<file path="config.mk">
export PLATFORM = asap7
export DESIGN_NAME = mem_access_sequencer
export DESIGN_NICKNAME = d
export VERILOG_FILES = /design/src/rtl/mem_access_sequencer.sv
export SDC_FILE = /design/constraint.sdc
export NUM_CORES = 1
export LEC_CHECK = 0
export ABC_AREA = 1
export BUFFER_PORTS_ARGS = -buffer_cell BUFx2_ASAP7_75t_R
export CAP_MARGIN = 40
export CORE_MARGIN = 2
export CORE_UTILIZATION = 56
export CORNER = BC
export CTS_CLUSTER_DIAMETER = 5
export DETAILED_ROUTE_END_ITERATION = 10
export PLACE_DENSITY = 0.94
export SLEW_MARGIN = 5
export SYNTH_ARGS = -nofsm -noshare
export SYNTH_HDL_FRONTEND = slang
export SYNTH_SLANG_ARGS = --single-unit
</file>
<file path="constraint.sdc">
# times in ps, capacitances in fF
create_clock -name clock -period 310 [get_ports clock]
set_clock_uncertainty 5 [all_clocks]
set_input_delay 46.5 -clock clock [delete_from_list [all_inputs] [get_ports clock]]
set_output_delay 46.5 -clock clock [all_outputs]
set_load 1 [all_outputs]
</file>
<file path="src/rtl/mem_access_sequencer.sv">
// rtl/mem_access_sequencer.sv - shares the single-port main memory between instruction fetch and load/store
// Each access runs setup, LAT strobe cycles, then a one-cycle ack; data has priority, limited by a streak counter.
module mem_access_sequencer #(
   parameter int AW           = 9,
   parameter int LAT          = 2,
   parameter int MAX_D_STREAK = 4
) (
   input  logic          clock,
   input  logic          reset,
   input  logic          if_req,
   input  logic [AW-1:0] if_addr,
   output logic          if_ack,
   output logic [31:0]   if_rdata,
   input  logic          d_req,
   input  logic          d_we,
   input  logic [AW-1:0] d_addr,
   input  logic [31:0]   d_wdata,
   output logic          d_ack,
   output logic [31:0]   d_rdata,
   output logic [AW-1:0] mem_addr,
   output logic [31:0]   mem_wdata,
   output logic          mem_rd,
   output logic          mem_wr,
   input  logic [31:0]   mem_rdata,
   output logic          busy
);

   localparam int CW = (LAT > 1) ? $clog2(LAT) : 1;
   localparam int SW = $clog2(MAX_D_STREAK + 1);

   typedef enum logic [1:0] {
      S_IDLE   = 2'd0,
      S_SETUP  = 2'd1,
      S_ACCESS = 2'd2,
      S_DONE   = 2'd3
   } state_t;

   state_t        state;
   logic [CW-1:0] cnt;
   logic [SW-1:0] streak;
   logic          owner_d;
   logic          we_q;
   logic          fetch_wins;

   // Data normally wins; a pending fetch is forced through once data has had its full streak.
   assign fetch_wins = if_req && (!d_req || (streak == SW'(MAX_D_STREAK)));
   assign busy       = (state != S_IDLE);

   always_ff @(posedge clock) begin
      if (reset) begin
         state     <= S_IDLE;
         cnt       <= '0;
         streak    <= '0;
         owner_d   <= 1'b0;
         we_q      <= 1'b0;
         if_ack    <= 1'b0;
         d_ack     <= 1'b0;
         if_rdata  <= '0;
         d_rdata   <= '0;
         mem_addr  <= '0;
         mem_wdata <= '0;
         mem_rd    <= 1'b0;
         mem_wr    <= 1'b0;
      end else begin
         case (state)
            S_IDLE: begin
               if (fetch_wins) begin
                  owner_d  <= 1'b0;
                  we_q     <= 1'b0;
                  mem_addr <= if_addr;
                  streak   <= '0;
                  state    <= S_SETUP;
               end else if (d_req) begin
                  owner_d   <= 1'b1;
                  we_q      <= d_we;
                  mem_addr  <= d_addr;
                  mem_wdata <= d_wdata;
                  if (!if_req)
                     streak <= '0;
                  else if (streak != SW'(MAX_D_STREAK))
                     streak <= streak + 1'b1;
                  state     <= S_SETUP;
               end
            end
            S_SETUP: begin
               mem_rd <= ~we_q;
               mem_wr <= we_q;
               cnt    <= CW'(LAT - 1);
               state  <= S_ACCESS;
            end
            S_ACCESS: begin
               if (cnt == '0) begin
                  mem_rd <= 1'b0;
                  mem_wr <= 1'b0;
                  if (owner_d) d_ack  <= 1'b1;
                  else         if_ack <= 1'b1;
                  // Read data is captured on the edge leaving the strobe window.
                  if (!we_q) begin
                     if (owner_d) d_rdata  <= mem_rdata;
                     else         if_rdata <= mem_rdata;
                  end
                  state <= S_DONE;
               end else begin
                  cnt <= cnt - 1'b1;
               end
            end
            S_DONE: begin
               if_ack <= 1'b0;
               d_ack  <= 1'b0;
               state  <= S_IDLE;
            end
            default: state <= S_IDLE;
         endcase
      end
   end

endmodule

</file>
# Yosys cells after proc, flatten, opt, wreduce, memory -nomap -nowiden
# Index checks and enable logic that the tools add are counted.
[op_classes]
n_eq_ne = 10
order_cmp = 0
n_bitwise = 4
shift = 0
multipliers = 0
div = 0
muxes = 25
addsub = 2
n_reduce_logical = 17
[ops]
columns = ["operator", "n"]
rows = [
  ["$mux W9", 2],
  ["$mux W3", 4],
  ["$reduce_and A3 Y1", 4],
  ["$mux W1", 10],
  ["$pmux W1 S2", 5],
  ["$pmux W2 S4", 1],
  ["$reduce_and A4 Y1", 2],
  ["$reduce_bool A2 Y1", 4],
  ["$mux W2", 3],
  ["$ne A2 B2 Y1 const B", 3],
  ["$ne A3 B3 Y1 const B", 2],
  ["$reduce_and A2 Y1", 3],
  ["$eq A2 B2 Y1 const B", 2],
  ["$not A1 Y1", 4],
  ["$add A3 B1 Y3 const B", 1],
  ["$eq A3 B3 Y1 const B", 1],
  ["$ne A3 B1 Y1 const B", 1],
  ["$eq A2 B1 Y1 const B", 1],
  ["$logic_not A2 Y1", 1],
  ["$logic_and A1 B1 Y1", 1],
  ["$logic_not A1 Y1", 1],
  ["$logic_or A1 B1 Y1", 1],
  ["$sub A1 B1 Y1 const B", 1],
]
[word_totals]
mem_bits_ro = 0
in_bits = 87
word_cells = 71
latchBits = 0
ram_bits = 0
mem_count = 0
register_bits = 117

# Longest topological paths before layout
# Gate-level depths: netlist of the first run.
[logic_depth]
depth_word = 5
ltp_mapped = 8
ltp_nobuf = 7

# Worst setup path before layout of the first run
# OpenSTA, ideal clock, no wires.
[synth_timing]
path_kind = "register to register"
startpoint = "register state[0]"
endpoint = "register d_rdata[23]"
setup_slack_ps = 125.5
n_path_buf = 1
stages_incl_launch_ff = 8
t_arrival_ps = 164.5
path_cell_list = "DFFHQNx1 INVx2 NOR2x2 NAND2x2 NOR2x2 BUFx3 AOI21x1 OA21x2"
[synth_via]
elab_chain_len = 2
[synth_lines]
columns = ["element", "line_no", "source"]
rows = [
  ["start, declared", "38", "state_t state;"],
  ["start signal, assigned", "51", "state <= S_IDLE;"],
  ["start signal, assigned", "72", "state <= S_SETUP;"],
  ["start signal, assigned", "82", "state <= S_SETUP;"],
  ["$eq A2 B2 Y1", "65", "case (state)"],
  ["$reduce_and A4 Y1 (no line)", "n/a", ""],
  ["end signal, assigned", "99", "if (owner_d) d_rdata <= mem_rdata;"],
  ["end, declared", "19", "output logic [31:0] d_rdata,"],
]
# Every way passes these cells.
# A chain may end at the register's enable or synchronous reset.

# Worst setup path after layout of the first run
[layout_timing]
startpoint = "register state[0]"
endpoint = "register d_rdata[28]"
# Same word-level chain as after synthesis.

==> impl_metrics.prom, run 1 <==
# TYPE chip_impl_metric gauge
chip_impl_info{name="status",value="finished, final reports clean"} 1
chip_impl_info{name="root_buffer",value="BUFx4_ASAP7_75t_R"} 1
chip_impl_info{name="regToRegStartpoint",value="state[0]"} 1
chip_impl_metric{name="setup_slack_of_the_worst_register_to_register_path",unit="ps"} 80
chip_impl_metric{name="yosysUniqueCellTypes",unit=""} 22
chip_impl_metric{name="tightest_slew",unit="ps"} 315.1
chip_impl_metric{name="whs",unit="ps"} 8.145
chip_impl_metric{name="syn_to_final_growth",unit="%"} 29.49
chip_impl_metric{name="dpl.hpwl",unit="µm"} 1327
chip_impl_metric{name="maximum_number_of_pins_on_one_net_before_global_route_repair",unit=""} 80
chip_impl_metric{name="post-synth-top-area-fraction",unit="%"} 43.51
chip_impl_info{name="hp-class",value="primary input to flop"} 1
chip_impl_metric{name="mappedNetlistNets",unit=""} 710
chip_impl_metric{name="worst_ir_drop_on_vdd",unit="mV"} 7.950
chip_impl_info{name="setup.worst_path.end",value="d_rdata[28]"} 1
chip_impl_metric{name="ant_nets",unit=""} 0
chip_impl_metric{name="cts_htree_levels",unit=""} 4
chip_impl_metric{name="fmax",unit="MHz"} 4345
chip_impl_metric{name="syn_area",unit="µm²"} 78.41
chip_impl_metric{name="grt_pass1_wl",unit="µm"} 2789
chip_impl_metric{name="worst_setup_hold_path_clk_slew",unit="ps"} 10
chip_impl_info{name="post-synth-top-area-cell",value="DFFHQNx1_ASAP7_75t_R"} 1
chip_impl_metric{name="design.die.area",unit="µm²"} 250.7
chip_impl_metric{name="avgViaCountPerCell",unit=""} 5.941
chip_impl_metric{name="seq_area_frac_synth",unit="%"} 43.51
chip_impl_metric{name="syn_inst",unit=""} 623
chip_impl_metric{name="layout.nets",unit=""} 943
chip_impl_info{name="startpoint",value="state[0]"} 1
chip_impl_info{name="reg2reg_to",value="d_rdata[28]"} 1
chip_impl_metric{name="postRouteWirelength",unit="µm"} 1786
chip_impl_metric{name="arrival_time_of_the_worst_setup_path",unit="ps"} 276
chip_impl_metric{name="power_density",unit="mW/mm²"} 17680
chip_impl_metric{name="global_route.usage.total",unit="%"} 8.795
chip_impl_metric{name="dieHeight",unit="µm"} 15.83
chip_impl_metric{name="critical_path_required",unit="ps"} 356
chip_impl_metric{name="top_level_ports",unit=""} 197
chip_impl_metric{name="num_antenna_cells",unit=""} 0
chip_impl_metric{name="maximum_fanout_along_the_worst_path",unit=""} 27
chip_impl_metric{name="cts_setup_buffers",unit=""} 0
chip_impl_metric{name="final-setup-viol-count",unit=""} 0
chip_impl_metric{name="pre_repair_dr_iteration_count",unit=""} 4
chip_impl_metric{name="clkLatencyLatePin",unit="ps"} 60
chip_impl_metric{name="reg2regPathDepth",unit=""} 7
chip_impl_metric{name="cts_buffers",unit=""} 17
chip_impl_metric{name="number_of_gates_resized_after_cts",unit=""} 0
chip_impl_metric{name="die-width",unit="µm"} 15.83
chip_impl_metric{name="route.vias.total",unit=""} 5674
chip_impl_metric{name="start_util",unit="%"} 57.37
chip_impl_metric{name="number_of_global_route_vias_before_repair",unit=""} 5542
chip_impl_info{name="cts_tree",value="built"} 1
chip_impl_metric{name="clock_sinks",unit=""} 117
chip_impl_metric{name="wl_per_cell",unit="µm"} 1.870
chip_impl_metric{name="floorplan.core_area",unit="µm²"} 136.7
chip_impl_info{name="grt_setup_unrepaired",value="no"} 1
chip_impl_metric{name="clockBufferDepth",unit=""} 2
chip_impl_metric{name="drv_slew",unit=""} 0
chip_impl_metric{name="min_period",unit="ps"} 230.2
chip_impl_metric{name="yosys_register_bits",unit=""} 117
chip_impl_info{name="crit_path_start_kind",value="flop"} 1
chip_impl_metric{name="count_of_port_buffers_added_during_placement",unit=""} 196
chip_impl_metric{name="fin_setup_tns",unit="ps"} 0
chip_impl_metric{name="max-slew-margin-rel",unit="%"} 1.520
chip_impl_metric{name="layout_worst_path_cycle_share",unit="%"} 74.24
chip_impl_metric{name="leakagePower",unit="nW"} 62.62
chip_impl_metric{name="cts.hold.buffers_added",unit=""} 43
chip_impl_metric{name="timing.max_cap.violations",unit=""} 0
chip_impl_metric{name="postSynthAreaPerCell",unit="µm²"} 0.1259
chip_impl_metric{name="layout-drive-gt1-share",unit="%"} 48.10
chip_impl_metric{name="floorplan.rows",unit=""} 43
chip_impl_metric{name="overflow",unit=""} 0
chip_impl_metric{name="drc_errors",unit=""} 0
chip_impl_metric{name="synth.yosys.warnings",unit=""} 1
chip_impl_info{name="critPathCaptureType",value="flop"} 1
chip_impl_metric{name="dr.first_iter.drc_count",unit=""} 170
chip_impl_info{name="synth.area.top_cells",value="DFFHQNx1_ASAP7_75t_R, AOI21x1_ASAP7_75t_R, OA21x2_ASAP7_75t_R"} 1
chip_impl_metric{name="final-hold-violation-count",unit=""} 0
chip_impl_metric{name="fin_util",unit="%"} 74.29
chip_impl_metric{name="gp_congestion",unit=""} 0.5631
chip_impl_info{name="critical_path_class",value="flop to flop"} 1
==> how the worst min path moves through the flow <==
stage / start / to / slack, ps / cells past startpoint
3_3_place_gp: mem_addr[3] / mem_addr[3] / 40 / 2
2_1_floorplan: mem_addr[0] / mem_addr[0] / 39 / 2
3_5_place_dp: mem_addr[4] / mem_addr[4] / 41 / 2
5_1_grt: d_addr[5] / mem_addr[5] / 6 / 5
4_1_cts: d_wdata[2] / mem_wdata[2] / 6 / 4
6_report: d_addr[8] / mem_addr[8] / 8 / 5
==> per-stage QoR <==
step                      instances  area, µm²  total power (W)  worst slack, ps
final                           955      101.5         0.001796            79.85
after global routing            955      101.5         0.001837            68.42
after CTS                       955      101.5         0.001795            84.56
after detailed placement        880      92.48         0.001039            81.45
after global placement          880      92.48         0.001036            84.42
after floorplan                 623      78.41        0.0009523            125.5
==> routing by layer <==
layer | up-vias | global-route usage (%) | wire, µm
M7 | - | 0 | 0
M6 | 0 | 0 | 0
M5 | 0 | 4.772 | 161
M4 | 152 | 5.173 | 218
M3 | 342 | 17.91 | 866
M2 | 2830 | 15.35 | 540
M1 | 2350 | - | -
==> where the power goes <==
group / total [W] / internal, W / switching (W) / leakage, nW
logic: 0.000374 / 0.000182 / 0.000191 / 38.0
registers: 0.000672 / 0.000648 / 0.0000237 / 19.1
clock network: 0.000750 / 0.000512 / 0.000239 / 5.53
==> cell type report <==
cell class	count	area, µm²
clock buffer	29	5.701
tap	86	2.508
fill	635	35.14
timing repair buffer	247	18.41
sequential	117	34.12
clock inverter	3	0.2187
inverter	162	7.144
multi-input combinational	311	33.43
==> cell families (layout without fill, tap and decap cells) <==
kind of cell / after synthesis / after routing / share of synthesized area (%)
AO/OA/AOI/OAI: 197 / 197 / 27.72
buffers and inverters: 195 / 441 / 13.85
flip-flops: 117 / 117 / 43.51
AND/OR/NAND/NOR: 112 / 112 / 14.50
XOR/XNOR: 2 / 2 / 0.4091
==> sequential cells by signal (all words and copies together), names as in the netlist, 2 cells and up <==
name and count:
d_rdata 32, if_rdata 32, mem_addr 9, mem_wdata 32
state 2, streak 3
==> cell usage in the layout, fill, tap and decap left out, types with 2 or more instances in the layout <==
cell and instances:
BUFx6f_ASAP7_75t_R 5, INVx2_ASAP7_75t_R 4, INVx1_ASAP7_75t_R 158, BUFx10_ASAP7_75t_R 16, DFFHQNx1_ASAP7_75t_R 117, BUFx2_ASAP7_75t_R 241
OAI21x1_ASAP7_75t_R 33, NOR2x1_ASAP7_75t_R 23, BUFx12_ASAP7_75t_R 6, BUFx3_ASAP7_75t_R 3, OA211x2_ASAP7_75t_R 2, INVx3_ASAP7_75t_R 3
AOI21x1_ASAP7_75t_R 85, NAND2x2_ASAP7_75t_R 3, AO21x1_ASAP7_75t_R 8, NAND2x1_ASAP7_75t_R 27, OA21x2_ASAP7_75t_R 69, NOR2x2_ASAP7_75t_R 24
AND2x2_ASAP7_75t_R 34, BUFx4f_ASAP7_75t_R 3
==> Yosys cell counts, drive strengths merged <==
library cell / number
OA211: 2
XOR2: 1
BUF: 33
OA21: 69
DFFHQN: 117
AND2: 34
OR2: 1
OAI21: 33
AO21: 8
INV: 162
NAND2: 30
AOI21: 85
NOR2: 47
XNOR2: 1
==> critical path, stage by stage (launching register included) <==
cell and delay, ps:
DFFHQNx1_ASAP7_75t_R 51, INVx2_ASAP7_75t_R 15, NOR2x2_ASAP7_75t_R 14, NAND2x2_ASAP7_75t_R 17, NOR2x2_ASAP7_75t_R 39, BUFx3_ASAP7_75t_R 39
AOI21x1_ASAP7_75t_R 12, OA21x2_ASAP7_75t_R 20
Power figures use the tool's default switching activity.
==> run 2: changes to the inputs <==
--- a/config.mk
+++ b/config.mk
@@ -9,11 +9,11 @@
 export BUFFER_PORTS_ARGS = -buffer_cell BUFx2_ASAP7_75t_R
 export CAP_MARGIN = 40
 export CORE_MARGIN = 2
-export CORE_UTILIZATION = 56
+export CORE_UTILIZATION = 47
 export CORNER = BC
 export CTS_CLUSTER_DIAMETER = 5
 export DETAILED_ROUTE_END_ITERATION = 10
-export PLACE_DENSITY = 0.94
+export PLACE_DENSITY = 0.85
 export SLEW_MARGIN = 5
 export SYNTH_ARGS = -nofsm -noshare
 export SYNTH_HDL_FRONTEND = slang
==> constraint.sdc (replaced) <==
# times in ps, capacitances in fF
create_clock -name clock -period 200 [get_ports clock]
set_clock_uncertainty 5 [all_clocks]
set_input_delay 30 -clock clock [delete_from_list [all_inputs] [get_ports clock]]
set_output_delay 30 -clock clock [all_outputs]
set_load 1 [all_outputs]
==> run 2 against run 1 <==
Global-route usage down 0.36 points. First-iteration DRC count is 49% lower. Hold slack got worse by 4.7 ps. Via count up 8.4%. Power grew 64%. Register-to-register slack got worse by 74 ps. Non-clock buffer count up 98. Highest routed layer unchanged. Clock power rose by 71%. Sequential share of layout area down 2.5 points. Sequential power up 55%. Clock-buffer cell count rose by 2.
==> impl_metrics.prom, run 2 (synthesis gave the netlist of run 1 again) <==
# TYPE chip_impl_metric gauge
chip_impl_info{name="whs_endpoint",value="mem_wdata[25]"} 1
chip_impl_info{name="layout.cells.most_common",value="BUFx2_ASAP7_75t_R"} 1
chip_impl_metric{name="overflow",unit=""} 0
chip_impl_metric{name="drv_slew",unit=""} 0
chip_impl_metric{name="floorplan.core_area",unit="µm²"} 163.1
chip_impl_metric{name="leakagePower",unit="nW"} 68.04
chip_impl_metric{name="number_of_gates_resized_after_cts",unit=""} 0
chip_impl_metric{name="start_util",unit="%"} 48.08
chip_impl_metric{name="reg2regPathDepth",unit=""} 7
chip_impl_metric{name="layout_worst_path_cycle_share",unit="%"} 97.16
chip_impl_metric{name="num_antenna_cells",unit=""} 0
chip_impl_metric{name="top_level_ports",unit=""} 197
chip_impl_metric{name="postLayoutSetupSlackWorst",unit="ps"} 5.675
chip_impl_metric{name="detailedPlace.worstSlack",unit="ps"} 6.751
chip_impl_metric{name="clockBufferDepth",unit=""} 2
chip_impl_metric{name="gp_congestion",unit=""} 0.5566
chip_impl_metric{name="maximum_fanout_along_the_worst_path",unit=""} 21
chip_impl_metric{name="final-hold-violation-count",unit=""} 0
chip_impl_metric{name="grt_pass1_wl",unit="µm"} 3062
chip_impl_metric{name="power_density",unit="mW/mm²"} 26760
chip_impl_info{name="regToRegStartpoint",value="state[1]"} 1
chip_impl_metric{name="fmax",unit="MHz"} 5146
chip_impl_metric{name="drc_errors",unit=""} 0
chip_impl_metric{name="hold_depth",unit=""} 5
chip_impl_metric{name="design.die.area",unit="µm²"} 286.2
chip_impl_metric{name="floorplan.rows",unit=""} 47
chip_impl_metric{name="count_of_port_buffers_added_during_placement",unit=""} 196
chip_impl_metric{name="arrival_time_of_the_worst_setup_path",unit="ps"} 239
chip_impl_info{name="mostFrequentLayoutCells",value="BUFx2_ASAP7_75t_R, INVx1_ASAP7_75t_R, DFFHQNx1_ASAP7_75t_R"} 1
chip_impl_metric{name="timing.max_cap.violations",unit=""} 0
chip_impl_metric{name="dieHeight",unit="µm"} 16.92
chip_impl_info{name="root_buffer",value="BUFx4_ASAP7_75t_R"} 1
chip_impl_metric{name="global_route.usage.total",unit="%"} 8.431
chip_impl_metric{name="setup_slack_of_the_worst_register_to_register_path",unit="ps"} 6
chip_impl_info{name="crit_path_start_kind",value="flop"} 1
chip_impl_metric{name="layout-drive-gt1-share",unit="%"} 53.36
chip_impl_metric{name="route.vias.total",unit=""} 6153
chip_impl_metric{name="max-slew-margin-rel",unit="%"} 67.39
chip_impl_metric{name="postRouteWirelength",unit="µm"} 1969
chip_impl_metric{name="layout.nets",unit=""} 1041
chip_impl_metric{name="number_of_global_route_vias_before_repair",unit=""} 6077
chip_impl_info{name="status",value="finished, final reports clean"} 1
chip_impl_metric{name="critical_path_required",unit="ps"} 245
chip_impl_info{name="grt_setup_unrepaired",value="yes"} 1
chip_impl_metric{name="final-setup-viol-count",unit=""} 0
chip_impl_metric{name="cts_htree_levels",unit=""} 4
chip_impl_info{name="cts_tree",value="built"} 1
chip_impl_info{name="hp-start",value="d_wdata[25]"} 1
chip_impl_metric{name="worst_ir_drop_on_vdd",unit="mV"} 10.23
chip_impl_metric{name="wl_per_cell",unit="µm"} 1.856
chip_impl_metric{name="die-width",unit="µm"} 16.92
chip_impl_metric{name="clkLatencyLatePin",unit="ps"} 60
chip_impl_metric{name="syn_to_final_growth",unit="%"} 39.96
chip_impl_metric{name="avgViaCountPerCell",unit=""} 5.799
chip_impl_metric{name="dr.first_iter.drc_count",unit=""} 87
chip_impl_metric{name="min_period",unit="ps"} 194.3
chip_impl_metric{name="finalInstanceArea",unit="µm²"} 109.7
chip_impl_metric{name="maximum_number_of_pins_on_one_net_before_global_route_repair",unit=""} 32
chip_impl_info{name="critPathCaptureType",value="flop"} 1
chip_impl_metric{name="tightest_slew",unit="ps"} 104.3
chip_impl_metric{name="placement_cell_area",unit="µm²"} 93.73
chip_impl_info{name="reg2reg_to",value="mem_wdata[29]"} 1
chip_impl_info{name="largest_registers",value="d_rdata (32), if_rdata (32), mem_wdata (32)"} 1
chip_impl_metric{name="worst_setup_hold_path_clk_slew",unit="ps"} 11
chip_impl_metric{name="cts_setup_buffers",unit=""} 0
chip_impl_info{name="critical_path_class",value="flop to flop"} 1
chip_impl_info{name="hp-class",value="primary input to flop"} 1
chip_impl_metric{name="cts_buffers",unit=""} 17
chip_impl_metric{name="pre_repair_dr_iteration_count",unit=""} 4
chip_impl_metric{name="ant_nets",unit=""} 0
chip_impl_metric{name="dpl.hpwl",unit="µm"} 1367
chip_impl_metric{name="clock_sinks",unit=""} 117
[run 2: cell count changes in the layout (fill, tap and decap cells not counted), sizes merged]
cell / before / now
INV: 165 / 163
BUF: 276 / 376
[run 2: through the flow]
step                utilization (%)  hold WS [ps]  std cells  TNS, ps  total power, W
detailed placement            57.47         40.65        899        0        0.001617
CTS                           67.29        0.1593       1061        0        0.002942
floorplan                         -         27.75        623        0        0.001476
global route                  67.29        0.3463       1061  -0.3612        0.003006
global placement              57.47         40.24        899        0        0.001613
finish                        67.29         3.467       1061        0        0.002937
[run 2: critical path: stages (launching register included)]
cell,delay (ps)
DFFHQNx1_ASAP7_75t_R,56
NAND2x2_ASAP7_75t_R,22
NOR2x2_ASAP7_75t_R,20
NAND2x2_ASAP7_75t_R,21
BUFx6f_ASAP7_75t_R,23
OAI21x1_ASAP7_75t_R,9
BUFx2_ASAP7_75t_R,15
NOR2x1_ASAP7_75t_R,9
[run 2: power breakdown]
group / internal [W] / total (W) / switching (W)
clock: 0.000900 / 0.00128 / 0.000379
sequential: 0.00100 / 0.00104 / 0.0000368
combinational: 0.000304 / 0.000617 / 0.000313
total: 0.00221 / 0.00294 / 0.000729
[run 2: final cells by class]
type	count	area (µm²)
fillers	708	53.35
flip-flops and latches	117	34.12
multi-input cells	311	33.43
repair buffers	345	25.78
inverters	162	7.144
clock buffers	31	6.459
well taps	94	2.741
clock inverters	1	0.07290
[run 2: timing repair]
action / in CTS / in global routing
setup endpoints to repair: 0 / 1
endpoints found under the hold margin: 106 / 0
hold buffers: 130 / 0
[run 2: worst max path at each step]
stage / from / to / slack, ps / cells after the start
after global routing: state[1] / mem_addr[1] / -0.4 / 6
final: state[1] / mem_wdata[29] / 6 / 7
after detailed placement: state[1] / if_rdata[9] / 7 / 6
after CTS: state[1] / busy / 5 / 2
after floorplan: state[0] / d_rdata[23] / 15 / 7
after global placement: state[1] / if_rdata[8] / 10 / 6
[run 2: layer usage]
layer	wire [µm]	GRT usage, %	up-vias
M1	-	-	2546
M2	627	14.89	3124
M3	974	17.64	342
M4	209	4.227	141
M5	158	4.376	0
M6	0	0	0
M7	0	0	-
==> run 3: changes to the inputs <==
--- a/config.mk
+++ b/config.mk
@@ -6,14 +6,14 @@
 export NUM_CORES = 1
 export LEC_CHECK = 0
 export ABC_AREA = 1
-export BUFFER_PORTS_ARGS = -buffer_cell BUFx2_ASAP7_75t_R
 export CAP_MARGIN = 40
 export CORE_MARGIN = 2
-export CORE_UTILIZATION = 47
+export CORE_UTILIZATION = 44
 export CORNER = BC
 export CTS_CLUSTER_DIAMETER = 5
 export DETAILED_ROUTE_END_ITERATION = 10
-export PLACE_DENSITY = 0.85
+export DONT_BUFFER_PORTS = 1
+export PLACE_DENSITY = 0.7
 export SLEW_MARGIN = 5
 export SYNTH_ARGS = -nofsm -noshare
 export SYNTH_HDL_FRONTEND = slang
==> run 3 against run 2 <==
Clock-buffer cell count unchanged. Register-to-register slack worse by 2 ps. Critical path type unchanged. Flip-flop and latch count stayed put. Cell count down 7.4%. First-iteration DRC count up 6.9%. Core utilization fell by 6.8 points. Wire length up 1.7%. Sequential share of layout area up 1.7 points. Hold slack got worse by 2.9 ps. Cell area is 5.0% lower. Clock power hardly changed.
==> impl_metrics.prom, run 3 (synthesis gave the netlist of run 1 again) <==
# TYPE chip_impl_metric gauge
chip_impl_info{name="status",value="finished, final reports clean"} 1
chip_impl_metric{name="wl_per_cell",unit="µm"} 2.038
chip_impl_info{name="worst_path_max_delay_cell",value="DFFHQNx2_ASAP7_75t_R"} 1
chip_impl_metric{name="max-slew-margin-rel",unit="%"} 59.58
chip_impl_info{name="grt_setup_unrepaired",value="no"} 1
chip_impl_metric{name="worst_setup_hold_path_clk_slew",unit="ps"} 11
chip_impl_metric{name="floorplan.core_area",unit="µm²"} 172.2
chip_impl_metric{name="critical_path_required",unit="ps"} 246
chip_impl_metric{name="cts_buffers",unit=""} 17
chip_impl_info{name="critical_path.top_delay_family",value="buffers and inverters"} 1
chip_impl_metric{name="floorplan.rows",unit=""} 48
chip_impl_info{name="root_buffer",value="BUFx4_ASAP7_75t_R"} 1
chip_impl_metric{name="power_density",unit="mW/mm²"} 27600
chip_impl_metric{name="final-setup-viol-count",unit=""} 0
chip_impl_metric{name="ant_nets",unit=""} 0
chip_impl_info{name="mostFrequentLayoutCells",value="BUFx2_ASAP7_75t_R, INVx1_ASAP7_75t_R, DFFHQNx1_ASAP7_75t_R"} 1
chip_impl_metric{name="drc_errors",unit=""} 0
chip_impl_info{name="layout.cells.most_common",value="BUFx2_ASAP7_75t_R"} 1
chip_impl_info{name="critical_path_class",value="flop to flop"} 1
chip_impl_metric{name="clkLatencyLatePin",unit="ps"} 60
chip_impl_metric{name="fin_setup_tns",unit="ps"} 0
chip_impl_info{name="hp-class",value="primary input to flop"} 1
chip_impl_metric{name="place_inst",unit=""} 703
chip_impl_metric{name="final-hold-violation-count",unit=""} 0
chip_impl_metric{name="layout.nets",unit=""} 961
chip_impl_metric{name="dr.first_iter.drc_count",unit=""} 93
chip_impl_metric{name="clockBufferDepth",unit=""} 2
chip_impl_metric{name="num_antenna_cells",unit=""} 0
chip_impl_info{name="reg2reg_to",value="if_rdata[3]"} 1
chip_impl_metric{name="overflow",unit=""} 0
chip_impl_metric{name="worst_ir_drop_on_vdd",unit="mV"} 10.10
chip_impl_metric{name="fmax",unit="MHz"} 5105
chip_impl_metric{name="start_util",unit="%"} 45.55
chip_impl_metric{name="cp.buffers_inverters",unit=""} 3
chip_impl_metric{name="critical_path.max_stage_delay",unit="ps"} 50
chip_impl_metric{name="postRouteWirelength",unit="µm"} 2003
chip_impl_metric{name="grt_pass1_wl",unit="µm"} 2808
chip_impl_info{name="critical_path.cell_chain",value="INVx2 > NOR2x2 > NAND2x2 > NOR2x2 > BUFx6f > BUFx6f > AOI21x1 > OA21x2"} 1
chip_impl_info{name="setup.worst_path.end",value="if_rdata[3]"} 1
chip_impl_metric{name="syn_to_final_growth",unit="%"} 32.89
chip_impl_metric{name="clock_sinks",unit=""} 117
chip_impl_metric{name="setup_slack_of_the_worst_register_to_register_path",unit="ps"} 4
chip_impl_metric{name="critical_path_cell_count",unit=""} 8
chip_impl_metric{name="gp_congestion",unit=""} 0.5543
chip_impl_metric{name="final_cells",unit=""} 983
chip_impl_metric{name="number_of_global_route_vias_before_repair",unit=""} 5486
chip_impl_metric{name="dieHeight",unit="µm"} 17.35
chip_impl_info{name="startpoint",value="state[0]"} 1
chip_impl_metric{name="top_level_ports",unit=""} 197
chip_impl_metric{name="avgViaCountPerCell",unit=""} 6.134
chip_impl_metric{name="layout-drive-gt1-share",unit="%"} 49.38
chip_impl_metric{name="drv_slew",unit=""} 0
chip_impl_metric{name="dpl.hpwl",unit="µm"} 1327
chip_impl_metric{name="die-width",unit="µm"} 17.35
chip_impl_metric{name="reg2regPathDepth",unit=""} 8
chip_impl_metric{name="leakagePower",unit="nW"} 63.85
chip_impl_metric{name="cts_htree_levels",unit=""} 4
chip_impl_info{name="cts_tree",value="built"} 1
chip_impl_metric{name="maximum_fanout_along_the_worst_path",unit=""} 13
chip_impl_metric{name="route.vias.total",unit=""} 6030
chip_impl_metric{name="count_of_port_buffers_added_during_placement",unit=""} 0
chip_impl_metric{name="tightest_slew",unit="ps"} 129.3
chip_impl_metric{name="total_chip_power",unit="W"} 0.002876
chip_impl_metric{name="global_route.usage.total",unit="%"} 7.304
chip_impl_info{name="crit_path_start_kind",value="flop"} 1
chip_impl_metric{name="arrival_time_of_the_worst_setup_path",unit="ps"} 242
chip_impl_info{name="largest_registers",value="d_rdata (32), if_rdata (32), mem_wdata (32)"} 1
chip_impl_info{name="critPathCaptureType",value="flop"} 1
chip_impl_metric{name="layout_worst_path_cycle_share",unit="%"} 97.94
chip_impl_metric{name="timing.max_cap.violations",unit=""} 0
chip_impl_metric{name="design.die.area",unit="µm²"} 301.0
chip_impl_metric{name="maximum_number_of_pins_on_one_net_before_global_route_repair",unit=""} 81
chip_impl_metric{name="pre_repair_dr_iteration_count",unit=""} 4
chip_impl_info{name="regToRegStartpoint",value="state[0]"} 1
chip_impl_metric{name="min_period",unit="ps"} 195.9
## run 3: cell types whose count changed in the layout (fill, tap and decap cells not counted), sizes merged
cell,before,now
BUF,376,296
## run 3: repair_timing
action,4_1_cts,5_1_grt
hold buffers,148,91
endpoints found under the hold margin,116,57
endpoints found under the setup margin,0,15
setup buffers,0,9
## run 3: layout make-up
type                       count  area [µm²]
multi-input combinational    311       33.43
sequential                   117       34.15
fill                         729       67.96
inverter                     162       7.144
tap                           96       2.799
clock buffer                  31       6.342
clock inverter                 1     0.07290
timing repair buffer         265       20.27
## run 3: per-stage QoR
stage          util (%)  hold WS, ps  instance area [µm²]  worst slack [ps]
5_1_grt           60.53       0.2902                104.2            0.4233
2_1_floorplan         -        27.75                78.41             15.47
6_report          60.53       0.5870                104.2             4.129
3_5_place_dp      46.11        28.97                79.39             7.250
4_1_cts           56.17       -34.51                96.69             1.631
3_3_place_gp      46.11        28.61                79.39             8.540
## run 3: worst reg2reg max path, stage delays in order (launching register included)
cell and delay (ps):
DFFHQNx2_ASAP7_75t_R 50, INVx2_ASAP7_75t_R 14, NOR2x2_ASAP7_75t_R 14, NAND2x2_ASAP7_75t_R 17, NOR2x2_ASAP7_75t_R 16, BUFx6f_ASAP7_75t_R 23
BUFx6f_ASAP7_75t_R 20, AOI21x1_ASAP7_75t_R 9, OA21x2_ASAP7_75t_R 18
## run 3: worst min path at each step
stage,slack (ps),cells past startpoint,start,end
3_5_place_dp,29,2,d_wdata[27],mem_wdata[27]
5_1_grt,0.3,4,if_req,owner_d
3_3_place_gp,29,2,d_wdata[2],mem_wdata[2]
4_1_cts,-35,2,if_addr[0],mem_addr[0]
2_1_floorplan,28,2,d_wdata[23],mem_wdata[23]
6_report,0.6,4,if_req,owner_d
## run 3: per-layer routing
| metal | share of wire (%) | track usage [%] | wire length, µm |
|---|---|---|---|
| M7 | 0 | 0 | 0 |
| M4 | 12 | 4.853 | 234 |
| M2 | 32 | 13.24 | 643 |
| M6 | 0 | 0 | 0 |
| M3 | 48 | 14.52 | 966 |
| M5 | 7.9 | 3.240 | 158 |
## run 3: report_power, final
part           leakage (nW)  internal (W)  switching [W]
clock network          6.06      0.000878       0.000380
registers              19.2       0.00100      0.0000379
logic                  38.6      0.000272       0.000303
